**src/rtl/atomrvcore_pkg.sv**
```systemverilog
// Shared types for the atomRVCORE pipeline control logic.
package atomrvcore_pkg;

    // Hazard controller sequencing states; encoding 3 is unused.
    typedef enum logic [1:0] {
        BOOT  = 2'd0,
        RUN   = 2'd1,
        FLUSH = 2'd2
    } state_t;

    // ALU operand source select.
    typedef enum logic [1:0] {
        FWD_RF  = 2'b00,
        FWD_EX  = 2'b01,
        FWD_MEM = 2'b10
    } fwd_sel_t;

endpackage

```
**src/rtl/atomrvcore_sat_counter.sv**
```systemverilog
// Event counter that sticks at all-ones; cleared only by reset.
module atomrvcore_sat_counter #(
    parameter int unsigned CNT_WIDTH = 16
) (
    input  logic                 clk_i,
    input  logic                 rst_i,
    input  logic                 inc_i,
    output logic [CNT_WIDTH-1:0] cnt_o
);

    // Count qualifying events, holding once the counter is full.
    always_ff @(posedge clk_i or posedge rst_i) begin
        if (rst_i) begin
            cnt_o <= '0;
        end else if (inc_i && (cnt_o != '1)) begin
            cnt_o <= cnt_o + 1'b1;
        end
    end

endmodule

```
**src/rtl/atomrvcore_hazard_ctrl.sv**
```systemverilog
// Boot sequencing, hazard detection, flush/stall and operand forwarding for the
// fetch/decode/ALU/data-memory pipeline.
module atomrvcore_hazard_ctrl
    import atomrvcore_pkg::*;
#(
    parameter int unsigned REG_ADRESS_WIDTH = 5,
    parameter int unsigned BOOT_CYCLES      = 4,
    parameter int unsigned FLUSH_CYCLES     = 2,
    parameter int unsigned CNT_WIDTH        = 16
) (
    input  logic                        clk_i,
    input  logic                        rst_i,
    input  logic [REG_ADRESS_WIDTH-1:0] id_rs1_i,
    input  logic [REG_ADRESS_WIDTH-1:0] id_rs2_i,
    input  logic                        id_rs1_use_i,
    input  logic                        id_rs2_use_i,
    input  logic [REG_ADRESS_WIDTH-1:0] ex_rd_i,
    input  logic                        ex_rwr_en_i,
    input  logic                        ex_dr_en_i,
    input  logic [REG_ADRESS_WIDTH-1:0] mem_rd_i,
    input  logic                        mem_rwr_en_i,
    input  logic                        ex_br_taken_i,
    output logic                        PCrst_o,
    output logic                        stall_if_o,
    output logic                        stall_id_o,
    output logic                        flush_id_o,
    output logic                        flush_ex_o,
    output logic [1:0]                  fwd_a_o,
    output logic [1:0]                  fwd_b_o,
    output logic [1:0]                  state_o,
    output logic [CNT_WIDTH-1:0]        stall_cnt_o,
    output logic [CNT_WIDTH-1:0]        flush_cnt_o
);

    localparam int unsigned BOOT_W  = $clog2(BOOT_CYCLES) + 1;
    localparam int unsigned FLUSH_W = $clog2(FLUSH_CYCLES) + 1;
    localparam logic [BOOT_W-1:0]  BOOT_LAST  = BOOT_W'(BOOT_CYCLES - 1);
    localparam logic [FLUSH_W-1:0] FLUSH_INIT = FLUSH_W'(FLUSH_CYCLES - 1);

    state_t               state;
    logic [BOOT_W-1:0]    boot_cnt;
    logic [FLUSH_W-1:0]   flush_left;
    logic                 pc_rst;

    logic                 load_use;
    logic                 stall;
    logic                 flush_id;
    logic                 flush_ex;
    fwd_sel_t             fwd_a;
    fwd_sel_t             fwd_b;
    logic                 stall_inc;
    logic                 flush_inc;

    // Load in ALU stage whose destination is read by decode; x0 never matches.
    assign load_use = ex_dr_en_i && ex_rwr_en_i && (ex_rd_i != '0) &&
                      ((id_rs1_use_i && (id_rs1_i == ex_rd_i)) ||
                       (id_rs2_use_i && (id_rs2_i == ex_rd_i)));

    // Zero-latency stall/flush/forward decisions from current state and inputs.
    always_comb begin
        stall     = 1'b0;
        flush_id  = 1'b0;
        flush_ex  = 1'b0;
        fwd_a     = FWD_RF;
        fwd_b     = FWD_RF;
        stall_inc = 1'b0;
        flush_inc = 1'b0;
        case (state)
            RUN: begin
                // A taken branch squashes the hazard-carrying instruction anyway.
                if (ex_br_taken_i) begin
                    flush_id  = 1'b1;
                    flush_ex  = 1'b1;
                    flush_inc = 1'b1;
                end else if (load_use) begin
                    stall     = 1'b1;
                    flush_ex  = 1'b1;
                    stall_inc = 1'b1;
                end
                if (id_rs1_use_i && (id_rs1_i != '0) && ex_rwr_en_i && !ex_dr_en_i &&
                    (id_rs1_i == ex_rd_i)) begin
                    fwd_a = FWD_EX;
                end else if (id_rs1_use_i && (id_rs1_i != '0) && mem_rwr_en_i &&
                             (id_rs1_i == mem_rd_i)) begin
                    fwd_a = FWD_MEM;
                end
                if (id_rs2_use_i && (id_rs2_i != '0) && ex_rwr_en_i && !ex_dr_en_i &&
                    (id_rs2_i == ex_rd_i)) begin
                    fwd_b = FWD_EX;
                end else if (id_rs2_use_i && (id_rs2_i != '0) && mem_rwr_en_i &&
                             (id_rs2_i == mem_rd_i)) begin
                    fwd_b = FWD_MEM;
                end
            end
            default: begin
                // BOOT, FLUSH and the unused encoding keep the pipe squashed.
                flush_id = 1'b1;
                flush_ex = 1'b1;
            end
        endcase
    end

    // Sequencing FSM: boot window, run, and multi-cycle branch flush.
    always_ff @(posedge clk_i or posedge rst_i) begin
        if (rst_i) begin
            state      <= BOOT;
            boot_cnt   <= '0;
            flush_left <= '0;
            pc_rst     <= 1'b1;
        end else begin
            case (state)
                BOOT: begin
                    if (boot_cnt == BOOT_LAST) begin
                        state  <= RUN;
                        pc_rst <= 1'b0;
                    end else begin
                        boot_cnt <= boot_cnt + 1'b1;
                    end
                end
                RUN: begin
                    if (ex_br_taken_i && (FLUSH_CYCLES > 1)) begin
                        state      <= FLUSH;
                        flush_left <= FLUSH_INIT;
                    end
                end
                FLUSH: begin
                    if (flush_left <= FLUSH_W'(1)) begin
                        state <= RUN;
                    end else begin
                        flush_left <= flush_left - 1'b1;
                    end
                end
                default: begin
                    state    <= BOOT;
                    boot_cnt <= '0;
                    pc_rst   <= 1'b1;
                end
            endcase
        end
    end

    assign PCrst_o    = pc_rst;
    assign stall_if_o = stall;
    assign stall_id_o = stall;
    assign flush_id_o = flush_id;
    assign flush_ex_o = flush_ex;
    assign fwd_a_o    = fwd_a;
    assign fwd_b_o    = fwd_b;
    assign state_o    = state;

    atomrvcore_sat_counter #(
        .CNT_WIDTH (CNT_WIDTH)
    ) u_stall_cnt (
        .clk_i (clk_i),
        .rst_i (rst_i),
        .inc_i (stall_inc),
        .cnt_o (stall_cnt_o)
    );

    atomrvcore_sat_counter #(
        .CNT_WIDTH (CNT_WIDTH)
    ) u_flush_cnt (
        .clk_i (clk_i),
        .rst_i (rst_i),
        .inc_i (flush_inc),
        .cnt_o (flush_cnt_o)
    );

endmodule

```
**config.mk**
```make
export PLATFORM = asap7
export DESIGN_NAME = atomrvcore_hazard_ctrl
export DESIGN_NICKNAME = d
export VERILOG_FILES = /design/src/rtl/atomrvcore_pkg.sv /design/src/rtl/atomrvcore_sat_counter.sv /design/src/rtl/atomrvcore_hazard_ctrl.sv
export SDC_FILE = /design/constraint.sdc
export NUM_CORES = 1
export LEC_CHECK = 0
export BUFFER_PORTS_ARGS = -buffer_cell BUFx3_ASAP7_75t_R
export CORE_MARGIN = 2
export CORE_UTILIZATION = 50
export CORNER = BC
export DETAILED_ROUTE_END_ITERATION = 6
export PLACE_DENSITY = 0.87
export SETUP_SLACK_MARGIN = 15.0
export SYNTH_ARGS = -nofsm -noshare
export SYNTH_HDL_FRONTEND = slang
export SYNTH_HIERARCHICAL = 1
export SYNTH_MINIMUM_KEEP_SIZE = 0
export SYNTH_SLANG_ARGS = --single-unit
export TNS_END_PERCENT = 20
```
**constraint.sdc**
```tcl
# times in ps, capacitances in fF
create_clock -name clk_i -period 210 [get_ports clk_i]
set_input_delay 0 -clock clk_i [delete_from_list [all_inputs] [get_ports clk_i]]
set_output_delay 0 -clock clk_i [all_outputs]
set_load 2 [all_outputs]
```
==> results of run 1 <==
[layout make-up]
| class | count | area share [%] |
|---|---|---|
| inverters | 49 | 4.64 |
| flip-flops and latches | 40 | 30.2 |
| well taps | 64 | 3.72 |
| clock buffers | 7 | 1.34 |
| multi-input cells | 178 | 41.7 |
| tie cells | 40 | 3.48 |
| repair buffers | 86 | 14.9 |
[worst register-to-register path, stage by stage (launching register included)]
cell and delay (ps):
DFFASRHQNx1 53, INVx4 7, OR3x2 25, INVx2 6, OA21x2 19, INVx3 8
OR3x1 25, OR5x1 37, XNOR2x1 11
[cell usage after synthesis]
| library cell | count | area (µm²) |
|---|---|---|
| OAI21x1 | 3 | 0.350 |
| OR4x1 | 13 | 1.33 |
| OR5x1 | 9 | 1.05 |
| XNOR2x1 | 8 | 1.40 |
| BUFx12f | 1 | 0.262 |
| AND2x2 | 4 | 0.350 |
| OR2x4 | 2 | 0.233 |
| OA21x2 | 15 | 1.53 |
| AND5x2 | 1 | 0.292 |
| AO21x1 | 5 | 0.437 |
| AND3x4 | 1 | 0.204 |
| XNOR2x2 | 36 | 5.77 |
| AOI21x1 | 2 | 0.233 |
| NAND2x1 | 3 | 0.262 |
| AND5x1 | 2 | 0.233 |
| NOR3x1 | 2 | 0.321 |
| AND3x1 | 14 | 1.22 |
| AOI211x1 | 1 | 0.175 |
| TIEHIx1 | 3 | 0.131 |
| NOR2x1 | 10 | 0.875 |
| INVx1 | 47 | 2.06 |
| OR4x2 | 5 | 0.583 |
| OR3x2 | 7 | 0.714 |
| INVx3 | 1 | 0.0729 |
| BUFx2 | 1 | 0.0729 |
| AO22x1 | 1 | 0.131 |
| OA211x2 | 7 | 0.816 |
| OR2x2 | 11 | 0.962 |
| BUFx6f | 3 | 0.437 |
| OR3x1 | 10 | 0.875 |
| AND4x1 | 5 | 0.510 |
| INVx8 | 1 | 0.146 |
| DFFASRHQNx1 | 40 | 15.2 |
| AO21x2 | 1 | 0.102 |
[worst max path at each step]
stage	startpoint	end	slack, ps	cells past startpoint
5_1_grt	state_o[1]$_DFFE_PP0P_	u_stall_cnt/cnt_o[14]$_DFFE_PP0P_	3	8
4_1_cts	state_o[0]$_DFFE_PP0P_	fwd_b_o[1]	9	6
2_1_floorplan	state_o[0]$_DFFE_PP0P_	u_stall_cnt/cnt_o[14]$_DFFE_PP0P_	-9	8
3_3_place_gp	state_o[1]$_DFFE_PP0P_	u_stall_cnt/cnt_o[14]$_DFFE_PP0P_	13	8
3_5_place_dp	state_o[1]$_DFFE_PP0P_	u_stall_cnt/cnt_o[14]$_DFFE_PP0P_	10	8
6_report	state_o[1]$_DFFE_PP0P_	u_stall_cnt/cnt_o[14]$_DFFE_PP0P_	9	8
[through the flow]
| step | utilization (%) | setup slack (ps) | total power, mW |
|---|---|---|---|
| finish | 66.0 | 9.04 | 1.04 |
| global route | 66.0 | 3.43 | 1.07 |
| CTS | 65.8 | 9.50 | 1.04 |
| detailed placement | 64.0 | 9.82 | 0.867 |
| global placement | 64.0 | 12.9 | 0.860 |
| floorplan | - | -9.39 | 0.737 |
[logic make-up after synthesis]
family	count (synthesis)	share of synthesized area, %
flip-flops	40	38.6
buffers and inverters	54	7.75
AO/OA/AOI/OAI	35	9.61
XOR/XNOR	44	18.2
AND/OR/NAND/NOR	99	25.5
other	3	0.334
[registers in the layout, indices dropped and copies added, names as in the netlist]
signal / count
flush_left: 2
boot_cnt: 3
state_o: 2
PCrst_o: 1
u_stall_cnt/cnt_o: 16
u_flush_cnt/cnt_o: 16
[report_power, final]
group	internal, mW	switching [mW]
sequential	0.302	0.0537
clock	0.0705	0.0901
combinational	0.282	0.238
[metal layers]
layer	share of wire (%)	up-vias
M1	-	1127
M2	33	1580
M3	49	189
M4	14	36
M5	4.1	0
M6	0	0
M7	0	-
[timing repair]
item | in CTS | in global routing
setup buffers | 2 | 2
pin swaps | 0 | 3
hold endpoints to repair | 41 | 0
endpoints found under the setup margin | 10 | 16
gates resized for setup | 0 | 2
hold buffers | 7 | 0
==> results.toml, run 1 <==
[sta]
holdWs_ps = 3.69
timing.slew.headroom_pct = 68.7
worst_pin_slew_ps = 100
slew_violations = 0
finalSetupViolations = 0
hold_viol = 0
tns_ps = 0
finalCritPeriodShare_pct = 95.7
rsz0062_at_grt = "yes"
fmaxAchievable_mhz = 4980
fin_worst_skew_ps = 3.76
fin_crit_ps = 201

[cts]
clk-insertion-delay-late_ps = 39
h-tree-depth = 2
cts_buffer_depth = 2
numCtsBuffers = 5
root_buffer = "BUFx2"
clock_sinks = 40
cts_tree = "built"
clk_pin_slew_ps = 25

[finish]
filler_cell_count = 414
stdcell_count = 464
seqCellArea_um2 = 15.2
layout-drive-gt1-share_pct = 46.8
area.growth.synth_to_final_pct = 27.8
antenna_cells = 0
stdcell_area_um2 = 50.2
final_cell_mix = "BUFx3 (78), INVx1 (45), DFFASRHQNx1 (40), TIEHIx1 (40), XNOR2x2 (36)"
multi_input_area_um2 = 21.0
final_common_cell = "BUFx3"
fin_nets = 428

[routing]
vias = 2932
avgViaCountPerCell = 6.32
first_iter_violations = 40
wl_per_cell_um = 1.80
ant_nets = 0
m3RoutedLength_um = 405
firstDrtPassIters = 4
drt-m2-wl_um = 274
drc = 0
wl_um = 835
wl_m4_um = 120

[global_routing]
grt.m4_usage_pct = 3.63
grt_max_degree = 17
grt_pass1_vias = 2817
grt_most_used_layer = "M3"
grt_use_m2_pct = 12.1
grt_pass1_wl_um = 1350
m3_usage_pct = 12.3
gr-usage-all-layers_pct = 6.13
grt_overflow = 0

[setup_path]
slowest_delay_ps = 53
r2r_cells = 8
critPathLaunchType = "register"
rrSetupSlack_ps = 9
cp_top_family = "simple AND/OR/NAND/NOR gates"
path_max_fanout = 5
cp.arrival_ps = 228
r2r_start = "state_o[1]$_DFFE_PP0P_"
cp.required_ps = 237
critical_path_class = "register to register"
r2r-end = "u_stall_cnt/cnt_o[14]$_DFFE_PP0P_"
crit_buf_inv = 3
slowest_stage = "DFFASRHQNx1"
endpoint_kind = "register"
crit_chain = "INVx4 -> OR3x2 -> INVx2 -> OA21x2 -> INVx3 -> OR3x1 -> OR5x1 -> XNOR2x1"

[flow_run]
cap_violations = 0

[worst_hold_path]
min_to = "state_o[0]$_DFFE_PP0P_"
whs_path_depth = 5
hp-class = "input port to register"
hold_start = "ex_br_taken_i"

[pwr]
leakagePower_nw = 30.8
vdd_ir_drop_max_v = 0.00509
power_density_mw_per_mm2 = 20600

[synth]
syn_avg_cell_area_um2 = 0.143
syn_area_um2 = 39.3
synth.distinct_cells = 34
synth_warnings = 34
ys_seq_elements = 40
seq_area_frac_synth_pct = 38.6
syn_inst = 275

[die]
core-area_um2 = 76.0
initial_core_util_pct = 51.7
rows = 32
die-area_um2 = 166
die_height_um = 12.9
io_pins = 71
die_width_um = 12.9

[placed_design]
place_hpwl_um = 695
dp_cells = 446
gp_congestion = 0.588
portBuffers = 70
placed_area_um2 = 48.7

[outcome]
status = "finished, final reports clean"
No activity file was read; power rests on OpenSTA's default activity.
==> inputs of run 2 (changes only) <==
- PLACE_DENSITY: 0.87 -> 0.79
==> run 2 against run 1 <==
Global-route usage hardly changed. Maximum frequency is 0.97% lower. Critical path type unchanged. Register-to-register slack worse by 2 ps. Highest routed layer unchanged. Flip-flop and latch count stayed put. Clock skew is 0.30 ps higher. Sequential power hardly changed. Largest power group unchanged. Clock-buffer cell count stayed put. Die area stayed put. Via count is 0.27% higher. Sequential share of layout area is 0.25 points lower.
==> results.toml, run 2 (synthesis gave the netlist of run 1 again) <==
[outcome]
status = "finished, final reports clean"

[cts]
clk-insertion-delay-late_ps = 40
h-tree-depth = 2
clock_sinks = 40
clk_pin_slew_ps = 30
cts_tree = "built"
root_buffer = "BUFx2"
numCtsBuffers = 5
cts_buffer_depth = 2

[sta]
fin_crit_ps = 203
hold_viol = 0
fin_worst_skew_ps = 4.06
rsz0062_at_grt = "yes"
finalSetupViolations = 0
slew_violations = 0
fmaxAchievable_mhz = 4930
worst_pin_slew_ps = 100
timing.slew.headroom_pct = 68.8
finalCritPeriodShare_pct = 96.6

[pwr]
combPwrFrac_pct = 48.6
switchingPower_mw = 0.395
power.total_mw = 1.08
pwr-share-seq_pct = 32.7
power_density_mw_per_mm2 = 21400
leakagePower_nw = 31.4
clockPowerShare_pct = 18.7
vdd_ir_drop_max_v = 0.00600
p_int_mw = 0.689
p_sw_share_pct = 36.4

[global_routing]
gr-usage-all-layers_pct = 6.09
grt_pass1_vias = 2751
grt_max_degree = 17
grt_overflow = 0
grt_pass1_wl_um = 1340

[finish]
final_cell_mix = "BUFx3 (78), INVx1 (45), DFFASRHQNx1 (40), TIEHIx1 (40), XNOR2x2 (36)"
antenna_cells = 0
final_common_cell = "BUFx3"
filler_cell_count = 452
layout-drive-gt1-share_pct = 47.0
reg.largest.list = "u_flush_cnt/cnt_o: 16 flops, u_stall_cnt/cnt_o: 16 flops, boot_cnt: 3 flops"
fin_nets = 429
stdcell_count = 466
utilization_pct = 66.6
area.growth.synth_to_final_pct = 28.9

[setup_path]
worstSetupEndpoint = "u_stall_cnt/cnt_o[14]$_DFFE_PP0P_"
cp.required_ps = 237
critPathLaunchType = "register"
r2r-end = "u_stall_cnt/cnt_o[14]$_DFFE_PP0P_"
endpoint_kind = "register"
path_max_fanout = 5
cp.arrival_ps = 230
rrSetupSlack_ps = 7
r2r_cells = 8
r2r_start = "state_o[1]$_DFFE_PP0P_"
startpoint = "state_o[1]$_DFFE_PP0P_"
critical_path_class = "register to register"

[die]
die_width_um = 12.9
core-area_um2 = 76.0
rows = 32
die_height_um = 12.9
io_pins = 71
die-area_um2 = 166
initial_core_util_pct = 51.7

[flow_run]
cap_violations = 0

[routing]
drc = 0
ant_nets = 0
wl_per_cell_um = 1.77
firstDrtPassIters = 4
m3RoutedLength_um = 405
wl_m4_um = 89
drt-m2-wl_um = 283
wl_um = 826
vias = 2940
avgViaCountPerCell = 6.31
first_iter_violations = 66

[placed_design]
gp_congestion = 0.563
dp_cells = 446
portBuffers = 70
place_hpwl_um = 685

[worst_hold_path]
hp-class = "input port to async pin"
run 2: cell types whose count changed in the layout (fill, tap and decap cells not counted):
cell	previous run	this run
INVx3	1	0
INVx4	1	2
INVx5	0	1
BUFx2	13	12
BUFx12	1	2
BUFx6f	1	2
run 2: power by group through the flow:
stage	clock [mW]	combinational (mW)	sequential, mW
floorplan	0	0.384	0.353
global placement	0	0.499	0.362
detailed placement	0	0.505	0.363
CTS	0.206	0.518	0.355
global route	0.217	0.549	0.360
finish	0.203	0.527	0.355
run 2: routing by layer:
metal  global-route usage (%)  part of all wire [%]  up-vias
M6                          0                     0        0
M5                       2.49                   5.8        0
M3                       12.1                    49      183
M2                       12.7                    34     1581
M7                          0                     0        -
M1                          -                     -     1127
M4                       2.50                    11       49
run 2: final cells by class:
class / instances / area, µm² / area share, %
Clock buffer: 7 / 0.831 / 1.64
Inverter: 49 / 2.35 / 4.63
Tie cell: 40 / 1.75 / 3.45
Tap cell: 64 / 1.87 / 3.68
Clock inverter: 1 / 0.102 / 0.201
Timing Repair Buffer: 87 / 7.63 / 15.1
Multi-Input combinational cell: 178 / 21.0 / 41.4
Sequential cell: 40 / 15.2 / 29.9
run 2: how the worst min path moves through the flow:
stage / to / slack [ps] / cells after the start
2_1_floorplan: boot_cnt[0]$_DFFE_PP0P_ / -3 / 1
3_3_place_gp: boot_cnt[1]$_DFFE_PP0P_ / 12 / 2
3_5_place_dp: boot_cnt[0]$_DFFE_PP0P_ / 12 / 2
4_1_cts: state_o[0]$_DFFE_PP0P_ / 0.2 / 5
5_1_grt: boot_cnt[0]$_DFFE_PP0P_ / 6 / 6
6_report: boot_cnt[0]$_DFFE_PP0P_ / 8 / 6
run 2: metrics by stage:
stage,cell area [µm²],setup slack [ps],hold slack (ps),TNS [ps]
2_1_floorplan,40.9,-9.39,-2.78,-35.1
4_1_cts,50.2,7.95,0.195,0
6_report,50.7,7.06,8.00,0
5_1_grt,50.7,0.146,5.57,0
3_5_place_dp,48.7,10.8,12.3,0
3_3_place_gp,48.7,13.0,12.4,0
run 2: critical path: stages, from the launching register on:
cell and delay (ps):
DFFASRHQNx1 54, INVx4 6, OR3x2 24, INVx1 7, OA21x2 18, INVx2 9, OR3x1 26, OR5x1 37
XNOR2x1 10
run 2: repair_timing:
item	CTS	global route
endpoints found under the setup margin	12	16
endpoints found under the hold margin	42	1
gates cloned	0	0
hold buffers	6	1
pin swaps	0	4
resized for setup	0	4
setup buffers	2	3
